### config.mk
export PLATFORM = asap7
export DESIGN_NAME = down_timer
export DESIGN_NICKNAME = d
export VERILOG_FILES = /design/src/rtl/down_timer_pkg.sv /design/src/rtl/down_timer_tff_load.sv /design/src/rtl/down_timer.sv
export SDC_FILE = /design/constraint.sdc
export NUM_CORES = 1
export LEC_CHECK = 0
export BUFFER_PORTS_ARGS = -buffer_cell BUFx2_ASAP7_75t_R
export CORE_ASPECT_RATIO = 1.2
export CORE_UTILIZATION = 35
export CORNER = TC
export CTS_CLUSTER_DIAMETER = 40
export DETAILED_ROUTE_END_ITERATION = 8
export SLEW_MARGIN = 20
export SYNTH_ARGS = -nofsm -noshare
export SYNTH_HDL_FRONTEND = slang
export SYNTH_SLANG_ARGS = --single-unit
### constraint.sdc
# times in ps, capacitances in fF
create_clock -name clk -period 250 [get_ports clk]
set_clock_uncertainty 5 [all_clocks]
set_input_delay 12.5 -clock clk [delete_from_list [all_inputs] [get_ports clk]]
set_output_delay 12.5 -clock clk [all_outputs]
set_load 1 [all_outputs]
### src/rtl/down_timer_pkg.sv
// Shared definitions for the down_timer block: state encoding and default width.
package down_timer_pkg;

  // Default counter width; any value of 2 or more works.
  localparam int DEFAULT_WIDTH = 4;

  // Controller states. busy is asserted only in ST_RUN.
  typedef enum logic [1:0] {
    ST_IDLE    = 2'd0,
    ST_RUN     = 2'd1,
    ST_EXPIRED = 2'd2
  } state_t;

endpackage

### src/rtl/down_timer_tff_load.sv
// T flip-flop with asynchronous active-high clear, synchronous parallel load
// and toggle enable. The down_timer builds its decrement chain from these cells.
module down_timer_tff_load (
  input  logic clk,
  input  logic clear,
  input  logic load,
  input  logic d,
  input  logic t,
  output logic q
);

  // Clear wins, then parallel load, then toggle.
  always_ff @(posedge clk or posedge clear) begin
    // NOTE: sequential state uses non-blocking assignments so every flop
    // samples pre-edge values regardless of process ordering.
    if (clear) begin
      q <= 1'b0;
    end else if (load) begin
      q <= d;
    end else if (t) begin
      q <= ~q;
    end
  end

endmodule

### src/rtl/down_timer.sv
// Loadable down-counter/timer with terminal-count flag, one-cycle done pulse
// and optional automatic reload for periodic ticks. The count itself lives in
// a ripple-borrow chain of T flip-flops; the controller and done register are
// kept here.
module down_timer
  import down_timer_pkg::*;
#(
  parameter int WIDTH = DEFAULT_WIDTH
) (
  input  logic             clk,
  input  logic             clear,
  input  logic             en,
  input  logic             load,
  input  logic [WIDTH-1:0] load_val,
  input  logic             auto_reload,
  output logic [WIDTH-1:0] q,
  output logic             busy,
  output logic             tc,
  output logic             done
);

  state_t           state;
  logic [WIDTH-1:0] reload_reg;

  logic             running;
  logic             step;
  logic             terminal;
  logic             reload_now;
  logic             run_en;
  logic             par_load;
  logic [WIDTH-1:0] par_val;
  logic [WIDTH-1:0] tgl;

  // An enabled RUN cycle that is not overridden by load. The q != 0 term is a
  // guard against wrap-around; RUN is never entered with a zero count.
  assign running    = (state == ST_RUN);
  assign step       = running & en & ~load & (q != '0);
  assign terminal   = step & (q == WIDTH'(1));
  assign reload_now = terminal & auto_reload;

  // Decrement unless the terminal cycle reloads. The one-shot terminal cycle
  // decrements 1 -> 0 through the chain like any other step.
  assign run_en   = step & ~reload_now;
  assign par_load = load | reload_now;
  assign par_val  = load ? load_val : reload_reg;

  // Stage i toggles when every lower bit is zero (borrow ripples through).
  for (genvar i = 0; i < WIDTH; i++) begin : g_stage
    if (i == 0) begin : g_lsb
      assign tgl[i] = run_en;
    end else begin : g_upper
      assign tgl[i] = run_en & (q[i-1:0] == '0);
    end

    down_timer_tff_load u_tff (
      .clk   (clk),
      .clear (clear),
      .load  (par_load),
      .d     (par_val[i]),
      .t     (tgl[i]),
      .q     (q[i])
    );
  end

  assign busy = running;
  assign tc   = (q == '0);

  // Controller: state, reload value and the registered done pulse.
  always_ff @(posedge clk or posedge clear) begin
    if (clear) begin
      state      <= ST_IDLE;
      reload_reg <= '0;
      done       <= 1'b0;
    end else if (load) begin
      reload_reg <= load_val;
      done       <= 1'b0;
      state      <= (load_val != '0) ? ST_RUN : ST_IDLE;
    end else if (terminal) begin
      done <= 1'b1;
      if (!auto_reload) begin
        state <= ST_EXPIRED;
      end
    end else begin
      done <= 1'b0;
    end
  end

endmodule

==> results of run 1 <==
-- per-layer routing --
| metal | global-route usage [%] | vias to the layer above | part of all wire [%] |
|---|---|---|---|
| M2 | 9.03 | 350 | 39 |
| M1 | - | 267 | - |
| M3 | 8.30 | 30 | 46 |
| M6 | 0 | 0 | 0 |
| M7 | 0 | - | 0 |
| M5 | 2.16 | 0 | 4.3 |
| M4 | 2.38 | 8 | 9.1 |
-- path summary, 6_finish.rpt --
check                                      to  slack [ps]  depth (start not counted)
min in group clk                reload_reg[3]           7                          3
max in group asynchronous  g_stage[3].u_tff.q         216                          3
max reg2reg                g_stage[2].u_tff.q          18                          5
max                        g_stage[2].u_tff.q          18                          5
min                             reload_reg[3]           2                          3
min reg2reg                          state[1]          62                          1
-- cell type report --
type,count,area share [%]
clock buffer,4,2.34
multi-input combinational,38,33.1
tap,40,9.35
timing repair buffer,24,14.4
sequential,11,33.4
inverter,8,3.62
tie,11,3.86
-- cells by family after synthesis --
| family | count (synthesis) |
|---|---|
| DFF | 11 |
| other | 1 |
| buffers and inverters | 15 |
| and+or+nand+nor | 23 |
| AOI/OAI and AO/OA | 15 |
-- worst min-delay path, delay by kind of cell --
family                 cells  cell delay, ps
buffers and inverters      3              71
-- synthesized netlist by cell type --
cell and n:
AO21x2_ASAP7_75t_R 1, AO22x1_ASAP7_75t_R 1, BUFx3_ASAP7_75t_R 1, TIEHIx1_ASAP7_75t_R 1, NOR2x1_ASAP7_75t_R 6, OR4x1_ASAP7_75t_R 2, AOI21x1_ASAP7_75t_R 3, AND3x4_ASAP7_75t_R 1
BUFx6f_ASAP7_75t_R 1, INVx5_ASAP7_75t_R 1, OA21x2_ASAP7_75t_R 2, AND5x2_ASAP7_75t_R 1, AND5x1_ASAP7_75t_R 1, AND4x1_ASAP7_75t_R 1, AND3x1_ASAP7_75t_R 1, BUFx4f_ASAP7_75t_R 1
AO32x1_ASAP7_75t_R 1, AO221x1_ASAP7_75t_R 1, DFFASRHQNx1_ASAP7_75t_R 11, INVx1_ASAP7_75t_R 4, AND2x2_ASAP7_75t_R 5, NAND3x1_ASAP7_75t_R 1, AO21x1_ASAP7_75t_R 6, OR3x1_ASAP7_75t_R 2
BUFx2_ASAP7_75t_R 4, NOR3x1_ASAP7_75t_R 1, INVx2_ASAP7_75t_R 3, OR2x2_ASAP7_75t_R 1
-- repair_timing --
action,CTS,global route
setup buffers,0,0
hold buffers,6,0
hold endpoints to repair,17,0
-- through the flow --
stage               hold slack, ps  instances  total power (uW)  cell area, sq um  util (%)
finish                        2.45        136               117              12.5      49.2
detailed placement            31.8        126              83.6              11.8      46.3
floorplan                     9.10         75              77.0              9.87         -
CTS                           1.71        136               118              12.5      49.2
global route                  2.45        136               122              12.5      49.2
global placement              32.4        126              83.4              11.8      46.3
-- power groups by stage --
stage / Clock, uW / Sequential, uW / Combinational, uW
floorplan: 0 / 49.9 / 27.1
global placement: 0 / 50.2 / 33.2
detailed placement: 0 / 50.3 / 33.3
CTS: 34.2 / 49.2 / 35.0
global route: 35.7 / 49.5 / 36.6
finish: 33.3 / 49.1 / 34.8
==> impl_summary.log, run 1 <==
INFO  metric outcome = complete, no violations
INFO  metric power-per-cell-area = between 9000 and 10000 mW/mm^2
INFO  metric synth_fa_ha_area_share = 0%
INFO  metric routed_wire_length_per_instance = approximately 1.2 um
INFO  metric number_of_cell_rows = 20
INFO  metric pwr-share-seq = 41.9%
INFO  metric cts_tree = done
INFO  metric drt.antenna.violating_nets = 0
INFO  metric grt_max_degree = 16
INFO  metric wl_m2 = 64 um
INFO  metric port_buffers = 15
INFO  metric floorplan.initialDensity = ~37%
INFO  metric critPathCaptureType = flop
INFO  metric wl_m4 = approximately 15 um
INFO  metric critical_path.cell_chain = INVx2 > AND5x1 > AO21x1 > OR3x1 > OA21x2
INFO  metric cp_num_buf_inv = 1
INFO  metric worst_path_dominant_cell_family = flip-flops
INFO  metric wp_data_arrival = between 200 and 250 ps
INFO  metric num_antenna_cells = 0
INFO  metric filler_cells_inserted = between 150 and 200
INFO  metric layout.cells.most_common_list = 25 x BUFx2_ASAP7_75t_R, 11 x DFFASRHQNx1_ASAP7_75t_R, 11 x TIEHIx1_ASAP7_75t_R
INFO  metric worstHoldPathType = in2async
INFO  metric drv_slew = 0
INFO  metric setup_violations = 0
INFO  metric synth.lib_cells_used.distinct = 28
INFO  metric yosysTopAreaCellShare = between 40% and 50%
INFO  metric synth_area_per_cell = about 0.15 sq um
INFO  metric ctsRootBufferMaster = BUFx2_ASAP7_75t_R
INFO  metric clkSinkCount = 11
INFO  metric rsz0062_at_grt = false
INFO  metric synthToLayoutAreaGrowth = 32.3%
INFO  metric cap_viol_max_count = 0
INFO  metric netlist_area = roughly 9.4 sq um
INFO  metric combPwrFrac = 29.7%
INFO  metric design.final.nets = 106
INFO  metric die_y = 7.69 um
INFO  metric floorplan.core_area = ~25 sq um
INFO  metric route.detailed.vias_per_inst = slightly below 5
INFO  metric switchingPower = 38.6 uW
INFO  metric synth_seq_area_share = 44.2%
INFO  metric worst_path_largest_cell_delay = roughly 76 ps
INFO  metric number_of_global_route_vias_before_repair = a little under 700
INFO  metric swShare = between 30% and 40%
INFO  metric layout.area.seq = around 4.2 sq um
INFO  metric startpoint_type = flop
INFO  metric layout-drive-gt1-share = 44.8%
INFO  metric clk_path_buf_depth = 2
INFO  metric drc = 0
INFO  metric dr_wl_m3 = ~75 um
INFO  metric tritoncts.num_buffers = 3
INFO  metric detail_route.wirelength = roughly 160 um
INFO  metric first_pass_grt_wire_length = about 280 um
INFO  metric r2r_start = g_stage[0].u_tff.q
INFO  metric post-route-min-period = between 200 and 250 ps
INFO  metric grtUsageTotal = roughly 4.4%
INFO  metric achievable-frequency = around 4300 MHz
INFO  metric share_of_power_burned_in_the_clock_network = between 20% and 30%
INFO  metric synth_seq_cells = 11
INFO  metric dp_hpwl = around 140 um
INFO  metric timing.max_slew.rel_slack = a little over two thirds
INFO  metric ctsResizeCount = 0
INFO  metric worstPathMaxFanout = 4
INFO  metric synth_comb_area_leader = simple AND/OR/NAND/NOR gates
INFO  metric internal-power = 78.7 uW
INFO  metric clock_latency = ~40 ps
INFO  metric synth.largest_area_cell = DFFASRHQNx1_ASAP7_75t_R
INFO  metric pre_cts_slack = between 20 and 25 ps
INFO  metric worst_slew_pin_slew = ~95 ps
INFO  metric timing.setup.tns = 0 ps
INFO  metric place.gp.congestion = between 0.4 and 0.5
INFO  metric die_x = 6.74 um
INFO  metric hold_viol = 0
INFO  metric design.portCount = 16
INFO  metric power.leakage = 0.00756 uW
INFO  metric layout_worst_path_cycle_share = a little over 90%
INFO  metric ys_warn_count = 1
INFO  metric worst-setup-path-type = reg2reg
INFO  metric synth-compound-area-share = 16.7%
INFO  metric overflow = 0
INFO  metric synth-simple-area-share = a little over a quarter
INFO  metric number_of_instances_in_the_synthesized_netlist = 65
INFO  metric cts.htree.levels = 1
INFO  metric synth-xor-area-share = 0%
INFO  metric worst_slack = ~18 ps
INFO  metric cp.required = roughly 270 ps
INFO  metric cts.reportedPaths.clkPinSlew = 21 ps
INFO  metric first_pass_iters = 2
INFO  metric netlist_top_cells_area = DFFASRHQNx1_ASAP7_75t_R 44%, AO21x1_ASAP7_75t_R 5.6%, NOR2x1_ASAP7_75t_R 5.6%
INFO  metric drt_iter0_drc = 1
INFO  metric critPathLaunch = g_stage[0].u_tff.q
INFO  metric vdd_drop_max = between 0.002 and 0.003 V
INFO  metric critical-path-slowest-cell = DFFASRHQNx1_ASAP7_75t_R
INFO  metric design.die.area = between 50 and 60 sq um
INFO  metric route.vias.total = around 660
INFO  metric layout_commonest_cell = BUFx2_ASAP7_75t_R
INFO  metric area_of_the_multi_input_gates = around 4.1 sq um
No activity file was read; power rests on OpenSTA's default activity.
==> run 2, diff against run 1 <==
--- a/config.mk
+++ b/config.mk
@@ -11,6 +11,7 @@
 export CORNER = TC
 export CTS_CLUSTER_DIAMETER = 40
 export DETAILED_ROUTE_END_ITERATION = 8
+export PLACE_DENSITY = 0.59
 export SLEW_MARGIN = 20
 export SYNTH_ARGS = -nofsm -noshare
 export SYNTH_HDL_FRONTEND = slang
==> impl_summary.log, run 2 (synthesis results as in run 1) <==
INFO  metric grtUsageTotal = 4.65% (was 4.42%)
INFO  metric power-per-cell-area = 9410 mW/mm^2 (was 9390 mW/mm^2)
INFO  metric clk_path_buf_depth = 2 (unchanged)
INFO  metric floorplan.initialDensity = 37.2% (unchanged)
INFO  metric worst_path_largest_cell_delay = 77 ps (was 76 ps)
INFO  metric ctsRootBufferMaster = BUFx2_ASAP7_75t_R (unchanged)
INFO  metric worstPathMaxFanout = 4 (unchanged)
INFO  metric num_antenna_cells = 0 (unchanged)
INFO  metric route.vias.total = 688 (was 655)
INFO  metric combPwrFrac = 29.8% (was 29.7%)
INFO  metric layout_commonest_cell = BUFx2_ASAP7_75t_R (unchanged)
INFO  metric drt.antenna.violating_nets = 0 (unchanged)
INFO  metric detail_route.wirelength = 170 um (was 164 um)
INFO  metric synthToLayoutAreaGrowth = 32.3% (unchanged)
INFO  metric timing.hold.ws = 2.30 ps (was 2.45 ps)
INFO  metric setup_violations = 0 (unchanged)
INFO  metric drc = 0 (unchanged)
INFO  metric die_x = 6.74 um (unchanged)
INFO  metric wp_data_arrival = 249 ps (was 250 ps)
INFO  metric busiest_layer = M3 (was M2)
INFO  metric vdd_drop_max = 0.00313 V (was 0.00275 V)
INFO  metric number_of_cell_rows = 20 (unchanged)
INFO  metric switchingPower = 38.7 uW (was 38.6 uW)
INFO  metric pwr-share-seq = 41.9% (about the same)
INFO  metric design.portCount = 16 (unchanged)
INFO  metric layout_worst_path_cycle_share = 92.2% (was 92.7%)
INFO  metric first_pass_grt_wire_length = 294 um (was 283 um)
INFO  metric critical_path.cell_chain = INVx2 > AND5x1 > AO21x1 > OR3x1 > OA21x2 (unchanged)
INFO  metric route.detailed.vias_per_inst = 5.06 (was 4.82)
INFO  metric worst-setup-path-type = reg2reg (unchanged)
INFO  metric cp.required = 268 ps (about the same)
INFO  metric floorplan.core_area = 25.4 sq um (unchanged)
INFO  metric first_pass_iters = 2 (unchanged)
INFO  metric place.gp.congestion = 0.469 (was 0.479)
INFO  metric timing.setup.tns = 0 ps (unchanged)
INFO  metric tritoncts.num_buffers = 3 (unchanged)
INFO  metric post-route-min-period = 230 ps (was 232 ps)
INFO  metric cap_viol_max_count = 0 (unchanged)
INFO  metric overflow = 0 (unchanged)
INFO  metric layout-drive-gt1-share = 44.8% (unchanged)
INFO  metric power.leakage = 0.00756 uW (unchanged)
INFO  metric grt_max_degree = 16 (unchanged)
INFO  metric outcome = complete, no violations (unchanged)
INFO  metric routed_wire_length_per_instance = 1.25 um (was 1.21 um)
INFO  metric grt_util_m4 = 2.38% (unchanged)
INFO  metric cts_tree = done (unchanged)
INFO  metric clkSinkCount = 11 (unchanged)
INFO  metric internal-power = 78.7 uW (about the same)
INFO  metric critPathCaptureType = flop (unchanged)
INFO  metric rsz0062_at_grt = false (unchanged)
INFO  metric achievable-frequency = 4340 MHz (was 4320 MHz)
INFO  metric worstHoldPathType = in2async (unchanged)
INFO  metric worst_path_dominant_cell_family = flip-flops (unchanged)
INFO  metric clock_latency = 40 ps (about the same)
INFO  metric swShare = 33.0% (was 32.9%)
INFO  metric startpoint_type = flop (unchanged)
INFO  metric cts.htree.levels = 1 (unchanged)
INFO  metric timing.max_slew.rel_slack = 70.6% (was 70.4%)
INFO  metric cts.reportedPaths.clkPinSlew = 21 ps (about the same)
INFO  metric worst_slew_pin_slew = 94.1 ps (was 94.7 ps)
INFO  metric critical-path-slowest-cell = DFFASRHQNx1_ASAP7_75t_R (unchanged)
INFO  metric cp_num_buf_inv = 1 (unchanged)
INFO  metric design.final.nets = 106 (unchanged)
INFO  metric die_y = 7.69 um (unchanged)
INFO  metric number_of_global_route_vias_before_repair = 704 (was 689)
INFO  metric globalRoutem2Util = 8.81% (was 9.03%)
INFO  metric layout.cells.most_common_list = 25 x BUFx2_ASAP7_75t_R, 11 x DFFASRHQNx1_ASAP7_75t_R, 11 x TIEHIx1_ASAP7_75t_R (unchanged)
INFO  metric drv_slew = 0 (unchanged)
INFO  metric drt_iter0_drc = 4 (was 1)
INFO  metric hold_viol = 0 (unchanged)
INFO  metric share_of_power_burned_in_the_clock_network = 28.4% (about the same)
INFO  metric design.die.area = 51.8 sq um (unchanged)
INFO  metric dp_hpwl = 139 um (was 136 um)
INFO  metric port_buffers = 15 (unchanged)
INFO  metric post-cts-setup-buffer-count = 0 (unchanged)
INFO  metric grt_m3_use = 9.34% (was 8.30%)
run 2: area by class of cell:
| cell class | instances | area [sq um] |
|---|---|---|
| inverters | 8 | 0.452 |
| multi-input cells | 38 | 4.13 |
| clock buffers | 4 | 0.292 |
| repair buffers | 24 | 1.79 |
| flip-flops and latches | 11 | 4.17 |
| well taps | 40 | 1.17 |
| tie cells | 11 | 0.481 |
| fillers | 152 | 12.9 |
run 2: layer usage:
metal	wire length (um)	part of all wire (%)	vias to the layer above
M6	0	0	0
M5	8	4.7	0
M4	22	13	12
M2	55	32	362
M1	-	-	267
M3	83	49	47
M7	0	0	-
run 2: metrics by stage:
| stage | cells | total power [uW] | area [sq um] | utilization, % | worst slack [ps] |
|---|---|---|---|---|---|
| finish | 136 | 117 | 12.5 | 49.2 | 19.5 |
| global route | 136 | 122 | 12.5 | 49.2 | 15.6 |
| CTS | 136 | 118 | 12.5 | 49.2 | 20.2 |
| detailed placement | 126 | 83.8 | 11.8 | 46.3 | 24.1 |
| global placement | 126 | 83.4 | 11.8 | 46.3 | 23.5 |
| floorplan | 75 | 77.0 | 9.87 | - | 31.6 |
run 2: path summary, 6_finish.rpt:
path / from / to / slack [ps] / cells past startpoint
setup / recovery: g_stage[0].u_tff.q / g_stage[2].u_tff.q / 20 / 5
hold / removal: clear / state[0] / 2 / 3
setup reg to reg: g_stage[0].u_tff.q / g_stage[2].u_tff.q / 20 / 5
hold reg to reg: state[1] / state[1] / 62 / 1
max in group asynchronous: clear / g_stage[2].u_tff.q / 216 / 3
min in group clk: load_val[3] / reload_reg[3] / 8 / 3
run 2: worst register-to-register path, delay by kind of cell (launching register included):
kind	cells	stage delay [ps]
AOI/OAI and AO/OA	2	49
buffers and inverters	1	17
DFF	1	77
and+or+nand+nor	2	66
run 2: power by group through the flow:
| stage | Combinational (uW) | Clock (uW) | Sequential, uW |
|---|---|---|---|
| finish | 35.0 | 33.3 | 49.1 |
| global route | 36.7 | 36.1 | 49.5 |
| CTS | 35.1 | 33.8 | 49.2 |
| detailed placement | 33.5 | 0 | 50.3 |
| global placement | 33.2 | 0 | 50.2 |
| floorplan | 27.1 | 0 | 49.9 |
run 2: what timing repair did:
| action | 4_1_cts | 5_1_grt |
|---|---|---|
| endpoints found under the hold margin | 17 | 0 |
| hold buffers | 6 | 0 |
| gates resized for setup | 0 | 0 |
==> run 3, diff against run 2 <==
--- a/config.mk
+++ b/config.mk
@@ -12,6 +12,7 @@
 export CTS_CLUSTER_DIAMETER = 40
 export DETAILED_ROUTE_END_ITERATION = 8
 export PLACE_DENSITY = 0.59
+export SETUP_SLACK_MARGIN = 50.0
 export SLEW_MARGIN = 20
 export SYNTH_ARGS = -nofsm -noshare
 export SYNTH_HDL_FRONTEND = slang
==> impl_summary.log, run 3 (synthesis results as in run 1) <==
INFO  metric routed_wire_length_per_instance = 1.28 um (was 1.25 um)
INFO  metric final_cell_area = 13.5 sq um (was 12.5 sq um)
INFO  metric route.vias.total = 697 (was 688)
INFO  metric outcome = complete, no violations (unchanged)
INFO  metric power.leakage = 0.00901 uW (was 0.00756 uW)
INFO  metric worstHoldPathType = in2reg (was in2async)
INFO  metric route.detailed.vias_per_inst = 4.84 (was 5.06)
INFO  metric floorplan.initialDensity = 37.2% (unchanged)
INFO  metric drt_iter0_drc = 8 (was 4)
INFO  metric die_y = 7.69 um (unchanged)
INFO  metric timing.max_slew.rel_slack = 70.2% (was 70.6%)
INFO  metric startpoint_type = flop (unchanged)
INFO  metric cap_viol_max_count = 0 (unchanged)
INFO  metric filler_cells_inserted = 147 (was 152)
INFO  metric design.portCount = 16 (unchanged)
INFO  metric clkSinkCount = 11 (unchanged)
INFO  metric tritoncts.num_buffers = 3 (unchanged)
INFO  metric pre_cts_slack = 28.9 ps (was 24.1 ps)
INFO  metric num_antenna_cells = 0 (unchanged)
INFO  metric dp_hpwl = 147 um (was 139 um)
INFO  metric layout_worst_path_cycle_share = 89.8% (was 92.2%)
INFO  metric overflow = 0 (unchanged)
INFO  metric clock_latency = 41 ps (was 40 ps)
INFO  metric worst_path_largest_cell_delay = 69 ps (was 77 ps)
INFO  metric number_of_global_route_vias_before_repair = 714 (was 704)
INFO  metric cp_num_buf_inv = 1 (unchanged)
INFO  metric design.die.area = 51.8 sq um (unchanged)
INFO  metric cp.required = 269 ps (was 268 ps)
INFO  metric critPathCaptureType = flop (unchanged)
INFO  metric clk_path_buf_depth = 2 (unchanged)
INFO  metric setup_violations = 0 (unchanged)
INFO  metric power-per-cell-area = 9230 mW/mm^2 (was 9410 mW/mm^2)
INFO  metric first_pass_grt_wire_length = 307 um (was 294 um)
INFO  metric rsz0062_at_grt = true (was false)
INFO  metric first_pass_iters = 3 (was 2)
INFO  metric place.gp.congestion = 0.467 (was 0.469)
INFO  metric timing.setup.tns = 0 ps (unchanged)
INFO  metric critical_path.cell_chain = INVx2 > AND5x2 > AND4x1 > OR3x1 > OA21x2 (was INVx2 > AND5x1 > AO21x1 > OR3x1 > OA21x2)
INFO  metric detail_route.wirelength = 184 um (was 170 um)
INFO  metric worst_slack = 25.5 ps (was 19.5 ps)
INFO  metric hold_viol = 0 (unchanged)
INFO  metric area_of_the_multi_input_gates = 4.48 sq um (was 4.13 sq um)
INFO  metric grtUsageTotal = 4.91% (was 4.65%)
INFO  metric drv_slew = 0 (unchanged)
INFO  metric worst_path_dominant_cell_family = simple AND/OR/NAND/NOR gates (was flip-flops)
INFO  metric cts.htree.levels = 1 (unchanged)
INFO  metric floorplan.core_area = 25.4 sq um (unchanged)
INFO  metric dpl-instance-area = 12.0 sq um (was 11.8 sq um)
INFO  metric number_of_cell_rows = 20 (unchanged)
INFO  metric ctsRootBufferMaster = BUFx2_ASAP7_75t_R (unchanged)
INFO  metric worstPathMaxFanout = 5 (was 4)
INFO  metric wp_data_arrival = 244 ps (was 249 ps)
INFO  metric worst_slew_pin_slew = 95.4 ps (was 94.1 ps)
INFO  metric synthToLayoutAreaGrowth = 43.6% (was 32.3%)
INFO  metric drc = 0 (unchanged)
INFO  metric cts.reportedPaths.clkPinSlew = 22 ps (was 21 ps)
INFO  metric layout.cells.most_common_list = 25 x BUFx2_ASAP7_75t_R, 11 x DFFASRHQNx1_ASAP7_75t_R, 11 x TIEHIx1_ASAP7_75t_R, 11 x BUFx3_ASAP7_75t_R (was 25 x BUFx2_ASAP7_75t_R, 11 x DFFASRHQNx1_ASAP7_75t_R, 11 x TIEHIx1_ASAP7_75t_R)
INFO  metric worst-setup-path-type = reg2reg (unchanged)
INFO  metric vdd_drop_max = 0.00338 V (was 0.00313 V)
INFO  metric layout.area.seq = 4.17 sq um (unchanged)
INFO  metric achievable-frequency = 4450 MHz (was 4340 MHz)
INFO  metric critical-path-slowest-cell = DFFASRHQNx1_ASAP7_75t_R (unchanged)
INFO  metric cts_tree = done (unchanged)
INFO  metric die_x = 6.74 um (unchanged)
INFO  metric grt_max_degree = 16 (unchanged)
INFO  metric port_buffers = 15 (unchanged)
INFO  metric layout_commonest_cell = BUFx2_ASAP7_75t_R (unchanged)
INFO  metric post-route-min-period = 225 ps (was 230 ps)
INFO  metric layout-drive-gt1-share = 51.9% (was 44.8%)
INFO  metric drt.antenna.violating_nets = 0 (unchanged)
INFO  metric design.final.nets = 114 (was 106)
run 3: through the flow:
| stage | util (%) | hold slack (ps) | power [uW] | std cells |
|---|---|---|---|---|
| after detailed placement | 47.4 | 32.7 | 84.9 | 125 |
| after CTS | 52.1 | 1.33 | 124 | 140 |
| after global placement | 47.4 | 32.8 | 84.5 | 125 |
| after global routing | 53.4 | 4.62 | 130 | 144 |
| after floorplan | - | 9.10 | 79.2 | 75 |
| final | 53.4 | 7.65 | 125 | 144 |
run 3: path summary, 6_finish.rpt:
kind,startpoint,endpoint,slack [ps],depth (start not counted)
max reg2reg,state[0],g_stage[2].u_tff.q,25,5
min,load_val[1],reload_reg[1],8,3
max in group asynchronous,clear,g_stage[2].u_tff.q,199,4
min in group asynchronous,clear,state[0],17,4
min reg2reg,reload_reg[1],reload_reg[1],70,2
max,state[0],g_stage[2].u_tff.q,25,5
run 3: routing by layer:
layer / track usage, % / share of wire (%) / up-vias / wire (um)
M7: 0 / 0 / - / 0
M6: 0 / 0 / 0 / 0
M5: 2.90 / 6.0 / 0 / 11
M4: 2.04 / 6.0 / 13 / 11
M3: 10.0 / 52 / 24 / 96
M2: 9.09 / 35 / 377 / 65
M1: - / - / 283 / -
run 3: timing repair:
action	in CTS	in global routing
gates resized for setup	1	0
setup endpoints to repair	7	7
setup buffers	5	3
pin swaps	7	4
hold buffers	6	1
endpoints found under the hold margin	17	1
run 3: power by group:
group	leakage (uW)	total [uW]	switching [uW]	internal [uW]
clock	0.000273	34.3	18.1	16.2
sequential	0.00187	49.0	4.03	45.0
combinational	0.00686	41.8	19.3	22.4
total	0.00901	125	41.4	83.6
run 3: worst min-delay path: cells and delay by family:
family | cells | cell delay, ps
AO/OA/AOI/OAI | 1 | 23
buffers and inverters | 2 | 33
run 3: cell type report:
type	instances	area share (%)
clock buffer	4	2.15
inverter	8	3.44
multi-input combinational	38	33.0
sequential	11	30.8
tap	40	8.61
tie	11	3.55
timing repair buffer	32	18.4
